==> src/rtl/serial_pattern_gen.sv <==
// Multi-mode shift register: rotate, serial-in or Fibonacci LFSR, with a
// parallel load, a per-frame shift counter and a registered frame-done pulse.
module serial_pattern_gen #(
  parameter int               WIDTH = 8,
  parameter logic [WIDTH-1:0] INIT  = 8'h4B,
  parameter logic [WIDTH-1:0] TAPS  = 8'hB8,
  localparam int              CW    = ($clog2(WIDTH) < 1) ? 1 : $clog2(WIDTH)
) (
  input  logic             clk,
  input  logic             rst,
  input  logic             en,
  input  logic [1:0]       mode,
  input  logic             load,
  input  logic [WIDTH-1:0] load_data,
  input  logic             serial_in,
  output logic             serial_out,
  output logic [WIDTH-1:0] parallel_out,
  output logic [CW-1:0]    bit_cnt,
  output logic             frame_done
);

  localparam logic [1:0] MODE_ROTATE = 2'b00;
  localparam logic [1:0] MODE_SERIAL = 2'b01;
  localparam logic [1:0] MODE_LFSR   = 2'b10;
  localparam logic [1:0] MODE_HOLD   = 2'b11;

  logic [WIDTH-1:0] pattern_reg;
  logic [WIDTH-1:0] pattern_next;
  logic [CW-1:0]    cnt_reg;
  logic             done_reg;
  logic             shift;
  logic             wrap;
  logic             new_bit;

  assign shift = en && (mode != MODE_HOLD);
  assign wrap  = (cnt_reg == CW'(WIDTH - 1));

  always_comb begin
    new_bit = 1'b0;
    case (mode)
      MODE_ROTATE: new_bit = pattern_reg[WIDTH-1];
      MODE_SERIAL: new_bit = serial_in;
      MODE_LFSR:   new_bit = ^(pattern_reg & TAPS);
      default:     new_bit = 1'b0;
    endcase
    pattern_next = {pattern_reg[WIDTH-2:0], new_bit};
    // An all-zero LFSR would never leave zero; reseed it instead.
    if (mode == MODE_LFSR && pattern_reg == '0) begin
      pattern_next = INIT;
    end
  end

  always_ff @(posedge clk) begin
    if (rst) begin
      pattern_reg <= INIT;
      cnt_reg     <= '0;
      done_reg    <= 1'b0;
    end else if (load) begin
      pattern_reg <= load_data;
      cnt_reg     <= '0;
      done_reg    <= 1'b0;
    end else if (shift) begin
      pattern_reg <= pattern_next;
      cnt_reg     <= wrap ? '0 : cnt_reg + CW'(1);
      done_reg    <= wrap;
    end else begin
      done_reg    <= 1'b0;
    end
  end

  assign serial_out   = pattern_reg[WIDTH-1];
  assign parallel_out = pattern_reg;
  assign bit_cnt      = cnt_reg;
  assign frame_done   = done_reg;

endmodule

==> config.mk <==
export PLATFORM = ihp-sg13g2
export DESIGN_NAME = serial_pattern_gen
export DESIGN_NICKNAME = d
export VERILOG_FILES = /design/src/rtl/serial_pattern_gen.sv
export SDC_FILE = /design/constraint.sdc
export NUM_CORES = 1
export LEC_CHECK = 0
export BUFFER_PORTS_ARGS = -buffer_cell sg13g2_buf_2
export CORE_AREA = 18 18 81 84
export DETAILED_ROUTE_END_ITERATION = 10
export DIE_AREA = 0 0 99 102
export MAX_ROUTING_LAYER = Metal4
export SLEW_MARGIN = 20
export SYNTH_ARGS = -nofsm -noshare
export SYNTH_HDL_FRONTEND = slang
export SYNTH_SLANG_ARGS = --single-unit
export TNS_END_PERCENT = 10
==> constraint.sdc <==
create_clock -name clk -period 2.8 [get_ports clk]
set_clock_uncertainty 0.2 [all_clocks]
set_input_delay 0.56 -clock clk [delete_from_list [all_inputs] [get_ports clk]]
set_output_delay 0.56 -clock clk [all_outputs]
set_load 0.02 [all_outputs]
==> results.md, run 1 <==
* Setup TNS at 0 ns
* Worst path arrival time at 0.60 ns
* Setup WS pre-CTS at 1.298 ns
* Max-fanout violation count at 0
* WHS at 0.1289 ns
* Well Taps at 0
* Hold Startpoint: bit_cnt[2]
* Pin count of the biggest net entering global routing at 9
* Vias in the first global route at a little under 700
* Post-CTS Setup Bufs at 0
* Endpoint class of the critical path: output port
* Yosys warning count at 1
* CP top delay family: flip-flops
* Drt total wl at around 2700 um
* Placed insts at 118
* # hold bufs at CTS at 0
* Global route overflow at 0
* Critical path type: reg -> out
* Mean Syn Cell Area at 16.09 um2
* TritonCTS clock tree: done
* Layout Cells excl Fill at 121
* WL/cell at roughly 22 um
* Pwr per Cell Area at 221.8 nW/um2
* Final hold violations at 0
* Worst-margin pin slew at around 0.15 ns
* Status: completed
* # DRC at 0
* Worst path cell trace: buf_2
* Cell taking the most area after synthesis: dfrbpq_1
* N_diodes at 0
* Part of the Yosys area used for sequential elements at 0.4457
* Max-cap check violation count at 0
* Setup violations, final at 0
* Die Span Y at 102 um
* Crit path depth at 1
* Clock Latency Late Sink at 0.17 ns
* Clk root buf: buf_2
* Initial DRC count at 35
* Core area at 4010 um2
* Synth unique cells at 26
* Placer Congestion at 0.5860
* Fmax at between 700 and 800 MHz
* Reg2reg end: parallel_out[3]
* Yosys reg bits at 12
* Ports at 28
* Die width at 99 um
* Port bufs at 27
* Clk slew on worst S/H paths at 0.07 ns
* Post-CTS Resized at 0
* Peak VDD IR at 916.9 uV
* CP required at 2.04 ns
* Final ANT Viol Nets at 0
* Hold depth at 2
* Setup crit start kind: flip-flop
* Pre-Repair DR Iteration Count at 4
* Total Routing Usage GR at 0.05371
* Initial antenna violation count at 0
* Mapped Cells at 82
* Top-area cell type share of the netlist area at 0.4457
* Unrepaired setup endpoints after global routing: false
* Min-Delay Path Class: reg -> reg
* Vias at around 660
* Hold path endpoint: frame_done
* Setup ws final at 1.438 ns
* Crit path buf inv count at 1
* Cell area after synthesis at 1319 um2
* R2R Setup Slk at 1.68 ns
* # nets final at 138
* Bufs on Longest Clock Path at 2
* First-pass GRT wire length at 4190 um
* Post-DP HPWL at approximately 2200 um
* Clk sinks at 12
* Area grow syn2layout at 24.07%
* Final Max Tran Viols at 0
* Reg2reg path depth at 5
* Via-to-Cell Ratio at roughly 5.5
* Reg-to-Reg Start: parallel_out[7]
* Worst-path fanout max at 6
* Largest stage delay on the critical path at 0.28 ns
* CP max stage cell: dfrbpq_1
* Share of layout cells above drive strength 1 at 0.3058
* CTS Buf Count at 3
* Dominant cells by area after synthesis: dfrbpq_1, nand2b_1, nand2_1
* Row Count at 17
* Die ar. at about 10,000 um2
* P_leak at 152.7 nW
* CTS H-tree depth at 1
* Minimum clock period at between 1 and 1.5 ns
* Fin crit share at 0.4864
* Slew margin rel. at 0.9386
* Starting Density at 0.3290
## worst min-delay path, cell delays in order, from the launching register on
cell and delay (ns):
dfrbpq_1 0.19, inv_1 0.06, nor4_1 0.05
## cell type report
class	instances	area, um2
clock buffer	3	27.22
inverter	4	21.77
fill	269	2373
sequential	12	587.9
multi-input combinational	60	645.9
timing repair buffer	30	266.7
tie	12	87.09
## registers in the layout (all words and copies together), names as in the netlist
register,flops
parallel_out,8
bit_cnt,3
frame_done,1
## placed cells by master (no fill, tap or decap), types with 3 or more instances in the layout
| cell type | n |
|---|---|
| buf_2 | 30 |
| dfrbpq_1 | 12 |
| tiehi | 12 |
| nand2b_1 | 10 |
| nand2_1 | 8 |
| nor2_1 | 5 |
| a22oi_1 | 5 |
| o21ai_1 | 5 |
| a21oi_1 | 4 |
| xnor2_1 | 4 |
| inv_1 | 4 |
| mux2_1 | 3 |
| buf_1 | 3 |
## through the flow
step	power, mW	util	cell area [um2]
3_5_place_dp	0.3101	0.4014	1609
4_1_cts	0.3653	0.4081	1637
3_3_place_gp	0.3096	0.4014	1609
2_1_floorplan	0.2897	-	1399
5_1_grt	0.3799	0.4081	1637
6_report	0.3630	0.4081	1637
## cells in the mapped netlist
library cell	number
nor2_1	5
and2_2	1
a22oi_1	5
nand2b_1	10
or3_1	1
nor3_1	2
nand2_2	1
nor4_2	2
buf_1	2
nand3_1	2
xnor2_1	4
nor2b_1	1
tiehi	1
buf_2	2
mux2_1	3
xor2_1	2
nor3_2	1
nor2b_2	1
buf_8	1
o21ai_1	5
inv_1	4
dfrbpq_1	12
a21oi_1	4
nor4_1	1
nand2_1	8
mux2_2	1
## metal layers
metal / global-route usage / routed length, um / vias to the layer above
Metal5: - / 0 / -
Metal4: 0 / 49 / 0
Metal3: 0.04980 / 1066 / 13
Metal2: 0.1124 / 1557 / 297
Metal1: - / - / 352
## cell families after synthesis
family                    share of synthesized area
xor gates and xnor gates                    0.06603
and+or+nand+nor                              0.2641
other                                      0.005503
AOI/OAI and AO/OA                            0.1030
muxes                                       0.05640
DFF                                          0.4457
buffers and inverters                       0.05916
## worst max path at each step
stage | from | to | slack, ns
5_1_grt | parallel_out[7] | parallel_out[7] | 1.38
2_1_floorplan | mode[0] | bit_cnt[2] | 1.43
4_1_cts | parallel_out[7] | parallel_out[7] | 1.43
3_5_place_dp | mode[0] | bit_cnt[2] | 1.30
6_report | parallel_out[7] | parallel_out[7] | 1.44
3_3_place_gp | load | parallel_out[0] | 1.31
## power by group
part,switching (mW),internal (mW)
Clock,0.0355,0.0215
Sequential,0.00949,0.238
Combinational,0.0297,0.0290
Total,0.0746,0.288
(Power assumes the default switching activity.)
==> inputs of run 2 (changes only) <==
--- a/config.mk
+++ b/config.mk
@@ -5,6 +5,7 @@
 export SDC_FILE = /design/constraint.sdc
 export NUM_CORES = 1
 export LEC_CHECK = 0
+export ABC_AREA = 1
 export BUFFER_PORTS_ARGS = -buffer_cell sg13g2_buf_2
 export CORE_AREA = 18 18 81 84
 export DETAILED_ROUTE_END_ITERATION = 10
==> constraint.sdc (replaced) <==
create_clock -name clk -period 1.1 [get_ports clk]
set_clock_uncertainty 0.2 [all_clocks]
set_input_delay 0.22 -clock clk [delete_from_list [all_inputs] [get_ports clk]]
set_output_delay 0.22 -clock clk [all_outputs]
set_load 0.02 [all_outputs]
==> run 2 against run 1 <==
Net effect: final area increased by 2.7%; largest cell class is now sequential cells; register-to-register slack got worse by 1.6 ns; sequential cell count unchanged; clock power increased by 140%; die area unchanged; critical endpoint is now parallel_out[4]; via count increased by 5.9%; hold slack got worse by 0.056 ns; final cell count increased by 15%; global-route usage increased by 0.13 points; first-iteration DRC count increased by 2.9%; largest power group unchanged; wire length increased by 0.41%; power increased by 150%.
==> results.md, run 2 <==
* Global route overflow at 0 (unchanged)
* Pwr per Cell Area at 537.8 nW/um2 (+140%)
* Yosys warning count at 1 (unchanged)
* Fin util at 0.4190 (+0.01086)
* FF+latch area at 589.7 um2 (+0.31%)
* TritonCTS clock tree: done
* Placer Congestion at 0.5914 (+0.92%)
* CP required at 0.68 ns (-1.36 ns)
* Die Span Y at 102 um (unchanged)
* Mapped Cells at 87 (+6.1%)
* Worst-path fanout max at 3 (-3)
* Part of the power in registers at 0.682 (about the same)
* Top-area cell type share of the netlist area at 0.4808 (+0.03504)
* Clock share of power at 0.153 (-0.004)
* Most frequent cells in the layout: buf_2, tiehi, dfrbpq_1
* Status: completed
* Synth cell count leaders: dfrbpq_1, a21oi_1, nor2_1, o21ai_1, inv_1
* Ports at 28 (unchanged)
* Fmax at 970.5 MHz
* Yosys reg bits at 12 (unchanged)
* Top-count cell post-synth: dfrbpq_1
* # DRC at 0 (unchanged)
* Logic pwr share at 0.164 (+0.002)
* Main synth FF type: dfrbpq_1
* Endpoint class of the critical path: output port
* Worst-margin pin slew at 0.1589 ns (+0.004981 ns)
* # nets final at 156 (+13%)
* Clk slew on worst S/H paths at 0.06 ns (about the same)
* Tot Pwr at 903.5 uW (+150%)
* Via-to-Cell Ratio at 5.043 (-7.8%)
* Post-CTS Resized at 0 (unchanged)
* Die ar. at 10,100 um2 (unchanged)
* Area of the multi-input gates at 560.6 um2 (-13%)
* Port bufs at 27 (unchanged)
* Final Max Tran Viols at 0 (unchanged)
* Max-fanout violation count at 0 (unchanged)
* N_diodes at 0 (unchanged)
* Initial antenna violation count at 0 (unchanged)
* Min-Delay Path Class: in -> reg
* Peak VDD IR at 2715 uV (+200%)
* Row Count at 17 (unchanged)
* Setup crit start kind: flip-flop
* Internal power at 725.0 uW (+150%)
* Metal2 wire length at 1462 um (-6.1%)
* CTS Buf Count at 3 (unchanged)
* Dominant cells by area after synthesis: dfrbpq_1, a21oi_1, o21ai_1
* CTS H-tree depth at 1 (unchanged)
* Vias in the first global route at 748 (+11%)
* Fin crit share at 0.9367
* Total Routing Usage GR at 0.05500 (+0.001296)
* Cell taking the most area after synthesis: dfrbpq_1
* Largest register FFs at 8 (unchanged)
* Fillers at 270 (+0.37%)
* Area grow syn2layout at 37.39%
* WL/cell at 19.31 um (-13%)
* Commonest non-fill, non-tap cell in the layout: buf_2
* Worst path arrival time at 0.61 ns (about the same)
* Pre-Repair DR Iteration Count at 4 (unchanged)
* Metal4 WL at 60 um (+22%)
* Sw power at 178.4 uW (+140%)
* Max-cap check violation count at 0 (unchanged)
* Setup TNS at 0 ns (unchanged)
* Part of the Yosys area used for sequential elements at 0.4808 (+0.03504)
* Uppermost layer routed: Metal4
* Metal3 wire len at 1161 um (+8.9%)
* Final ANT Viol Nets at 0 (unchanged)
* Clk root buf: buf_2
* # hold bufs at CTS at 0 (unchanged)
* Post-CTS Setup Bufs at 0 (unchanged)
* Critical path type: reg -> out
* Vias at 701 (+5.9%)
* Well Taps at 0 (unchanged)
* Setup violations, final at 0 (unchanged)
* Drt total wl at 2684 um (+0.41%)
* Clk sinks at 12 (unchanged)
* Post-DP HPWL at 2348 um (+5.8%)
* Share of layout cells above drive strength 1 at 0.2950 (-0.01082)
* Sw Share at 0.1974 (-0.008182)
* Synth unique cells at 19 (-27%)
* Initial DRC count at 36 (+2.9%)
* Final hold violations at 0 (unchanged)
* Minimum clock period at 1.030 ns
* Slew margin rel. at 0.9366 (-0.001986)
* Bufs on Longest Clock Path at 2 (unchanged)
* Pin count of the biggest net entering global routing at 9 (unchanged)
* P_leak at 150.2 nW (-1.6%)
* Mean Syn Cell Area at 14.06 um2 (-13%)
* Starting Density at 0.3050 (-0.02398)
* Die width at 99 um (unchanged)
* Cell area after synthesis at 1223 um2 (-7.3%)
* Unrepaired setup endpoints after global routing: false
* First-pass GRT wire length at 4320 um (+3.1%)
* Clock Latency Late Sink at 0.17 ns (about the same)
* Core area at 4010 um2 (unchanged)
## run 2: changes by cell type after synthesis, moves of 4 or more
cell	before	now
nand2b_1	10	2
nor3_1	2	6
inv_1	4	9
o21ai_1	5	10
a21oi_1	4	10
nor2_1	5	10
## run 2: metal layers
metal,global-route usage,up-vias
Metal5,-,-
Metal1,-,394
Metal3,0.05834,11
Metal2,0.1058,296
Metal4,0,0
## run 2: area by class of cell
type / instances / area share
Sequential cell: 12 / 0.3510
Multi-Input combinational cell: 62 / 0.3337
Inverter: 10 / 0.03348
Clock buffer: 3 / 0.01620
Tie cell: 12 / 0.05184
Timing Repair Buffer: 40 / 0.2138
## run 2: logic make-up (layout without fill, tap and decap cells)
logic type | count (synthesis) | in the layout | synth area share
other | 1 | 12 | 0.005935
buffers and inverters | 12 | 53 | 0.05787
AOI/OAI and AO/OA | 25 | 25 | 0.1957
DFF | 12 | 12 | 0.4808
and+or+nand+nor | 36 | 36 | 0.2478
xor gates and xnor gates | 1 | 1 | 0.01187
## run 2: power groups by stage
stage / registers, mW / logic, mW / clock network, mW
6_report: 0.617 / 0.148 / 0.139
5_1_grt: 0.617 / 0.167 / 0.162
4_1_cts: 0.615 / 0.149 / 0.146
3_5_place_dp: 0.626 / 0.148 / 0
3_3_place_gp: 0.625 / 0.146 / 0
2_1_floorplan: 0.639 / 0.0627 / 0
## run 2: final timing paths
kind / from / endpoint / slack, ns / depth (start not counted)
hold reg to reg: bit_cnt[2] / frame_done / 0.12 / 2
setup / recovery: parallel_out[4] / parallel_out[4] / 0.07 / 2
hold / removal: rst / bit_cnt[0] / 0.07 / 4
setup reg to reg: parallel_out[3] / parallel_out[0] / 0.11 / 9
## run 2: critical path, cell delays in order (launching register included)
cell and delay [ns]:
dfrbpq_1 0.22, buf_1 0.12, buf_2 0.12
## run 2: per-stage QoR
| stage | instance area, um2 | hold slack, ns | setup slack [ns] | instances |
|---|---|---|---|---|
| floorplan | 1303 | 0.07272 | 0.09027 | 98 |
| global placement | 1644 | 0.09790 | -0.005632 | 136 |
| detailed placement | 1644 | 0.1138 | -0.04032 | 136 |
| CTS | 1671 | 0.06830 | 0.04493 | 139 |
| global route | 1680 | 0.07670 | 0.0002801 | 139 |
| finish | 1680 | 0.07334 | 0.06964 | 139 |
==> inputs of run 3 (changes only) <==
--- a/config.mk
+++ b/config.mk
@@ -11,7 +11,6 @@
 export DETAILED_ROUTE_END_ITERATION = 10
 export DIE_AREA = 0 0 99 102
 export MAX_ROUTING_LAYER = Metal4
-export SLEW_MARGIN = 20
 export SYNTH_ARGS = -nofsm -noshare
 export SYNTH_HDL_FRONTEND = slang
 export SYNTH_SLANG_ARGS = --single-unit
==> constraint.sdc (replaced) <==
create_clock -name clk -period 1.24 [get_ports clk]
set_clock_uncertainty 0.2 [all_clocks]
set_input_delay 0.248 -clock clk [delete_from_list [all_inputs] [get_ports clk]]
set_output_delay 0.248 -clock clk [all_outputs]
set_load 0.02 [all_outputs]
==> run 3 against run 2 <==
Net effect: global-route usage about the same; register-to-register slack improved by 0.04 ns; combinational power decreased by 20%; critical path depth increased by 3; die area unchanged; sequential cell count unchanged; hold slack improved by 0.035 ns; clock power decreased by 9%; highest routed layer unchanged.
==> results.md, run 3 (synthesis gave the netlist of run 2 again) <==
* CTS Buf Count at 3 (unchanged)
* Die width at 99 um (unchanged)
* Die Span Y at 102 um (unchanged)
* Initial antenna violation count at 0 (unchanged)
* Worst path arrival time at 0.92 ns (+0.31 ns)
* Setup crit start kind: flip-flop
* Worst-margin pin slew at 0.1660 ns (+0.007167 ns)
* Commonest non-fill, non-tap cell in the layout: buf_2
* Post-CTS Resized at 0 (unchanged)
* # nets final at 149 (-4.5%)
* Pin count of the biggest net entering global routing at 9 (unchanged)
* Setup violations, final at 0 (unchanged)
* Area grow syn2layout at 31.16%
* Final hold violations at 0 (unchanged)
* Port bufs at 27 (unchanged)
* Clock Latency Late Sink at 0.17 ns (about the same)
* Most frequent cells in the layout: buf_2, dfrbpq_1, tiehi
* Worst path cell trace: nor2_1 > nand3_1 > nor2_2 > nor3_1 > o21ai_1
* Worst-path fanout max at 6 (+3)
* Max-fanout violation count at 0 (unchanged)
* TritonCTS clock tree: done
* Final ANT Viol Nets at 0 (unchanged)
* Status: completed
* Post-CTS Setup Bufs at 0 (unchanged)
* Pwr per Cell Area at 494.1 nW/um2 (-8.1%)
* Critical path type: reg -> reg
* Global route overflow at 0 (unchanged)
* Max-cap check violation count at 0 (unchanged)
* Clk slew on worst S/H paths at 0.08 ns (+0.02 ns)
* Clk root buf: buf_2
* Row Count at 17 (unchanged)
* Total Routing Usage GR at 0.05472 (-0.0002880)
* Setup ws final at 0.1496 ns (+0.07993 ns)
* Well Taps at 0 (unchanged)
* Minimum clock period at ~1.1 ns
* # hold bufs at CTS at 0 (unchanged)
* Ports at 28 (unchanged)
* Setup TNS at 0 ns (unchanged)
* Min-Delay Path Class: in -> reg
* Largest register FFs at 8 (unchanged)
* Placer Congestion at 0.5935 (+0.36%)
* Fmax at 917.1 MHz
* Starting Density at 0.3050 (unchanged)
* WL/cell at 20.41 um (+5.7%)
* Via-to-Cell Ratio at 5.121 (+1.5%)
* Placed insts at 129 (-5.1%)
* Post-DP HPWL at 2315 um (-1.4%)
* N_diodes at 0 (unchanged)
* # DRC at 0 (unchanged)
* Fin crit share at 0.8794
* Drt total wl at 2694 um (+0.37%)
* Metal4 WL at 34 um (-43%)
* Clk sinks at 12 (unchanged)
* Core area at 4010 um2 (unchanged)
* Cell area after layout at 1604 um2 (-4.5%)
* P_leak at 151.7 nW (+0.98%)
* Vias in the first global route at 704 (-5.9%)
* Layout Cells excl Fill at 132 (-5.0%)
* Setup WS pre-CTS at 0.05476 ns (+0.09508 ns)
* First-pass GRT wire length at 4399 um (+1.8%)
* CTS H-tree depth at 1 (unchanged)
* Slew margin rel. at 0.9338 (-0.002859)
* Metal3 wire len at 1082 um (-6.8%)
* Largest stage delay on the critical path at 0.23 ns (about the same)
* Vias at 676 (-3.6%)
* Initial DRC count at 32 (-11%)
* Unrepaired setup endpoints after global routing: false
* Pre-Repair DR Iteration Count at 4 (unchanged)
* Share of layout cells above drive strength 1 at 0.2727 (-0.02224)
* Cell area after placement at 1577 um2 (-4.1%)
* CP max stage cell: dfrbpq_1
* Final Max Tran Viols at 0 (unchanged)
* Bufs on Longest Clock Path at 2 (unchanged)
* CP required at 1.07 ns (+0.39 ns)
* Metal2 wire length at 1577 um (+7.9%)
* Peak VDD IR at 4257 uV (+57%)
* Endpoint class of the critical path: flip-flop
* Die ar. at 10,100 um2 (unchanged)
==> run 3: cell count changes in the layout (fill, tap and decap cells not counted), sizes merged <==
cell,delta
buf,-7
==> run 3: metal layers <==
metal / track usage / part of all wire / vias to the layer above
Metal5: - / 0 / -
Metal4: 0 / 0.013 / 0
Metal3: 0.05611 / 0.40 / 10
Metal2: 0.1077 / 0.59 / 287
Metal1: - / - / 379
==> run 3: final timing paths <==
path	slack [ns]	cells past startpoint	end	startpoint
setup / recovery	0.15	5	parallel_out[3]	parallel_out[7]
hold / removal	0.11	4	bit_cnt[0]	rst
setup reg to reg	0.15	5	parallel_out[3]	parallel_out[7]
hold reg to reg	0.13	2	frame_done	bit_cnt[2]
==> run 3: worst max-delay path, delay by kind of cell (launching register included) <==
family	cells	cell delay (ns)
AOI/OAI and AO/OA	1	0.10
and+or+nand+nor	4	0.42
DFF	1	0.23
==> run 3: cell type report <==
cell class | instances | area (um2)
Fill cell | 284 | 2406
Sequential cell | 12 | 587.9
Multi-Input combinational cell | 62 | 557.0
Timing Repair Buffer | 33 | 288.5
Tie cell | 12 | 87.09
Inverter | 10 | 56.25
Clock buffer | 3 | 27.22
==> run 3: through the flow <==
step / total power [mW] / hold slack (ns) / util
6_report: 0.7925 / 0.1080 / 0.4000
5_1_grt: 0.8256 / 0.1194 / 0.4000
3_3_place_gp: 0.6747 / 0.1049 / 0.3932
2_1_floorplan: 0.6227 / 0.1007 / -
4_1_cts: 0.7997 / 0.09839 / 0.4000
3_5_place_dp: 0.6769 / 0.1152 / 0.3932
==> run 3: report_power, final <==
part	internal, mW	switching [mW]	total (mW)
clock	0.0485	0.0771	0.126
combinational	0.0505	0.0673	0.118
sequential	0.534	0.0146	0.549
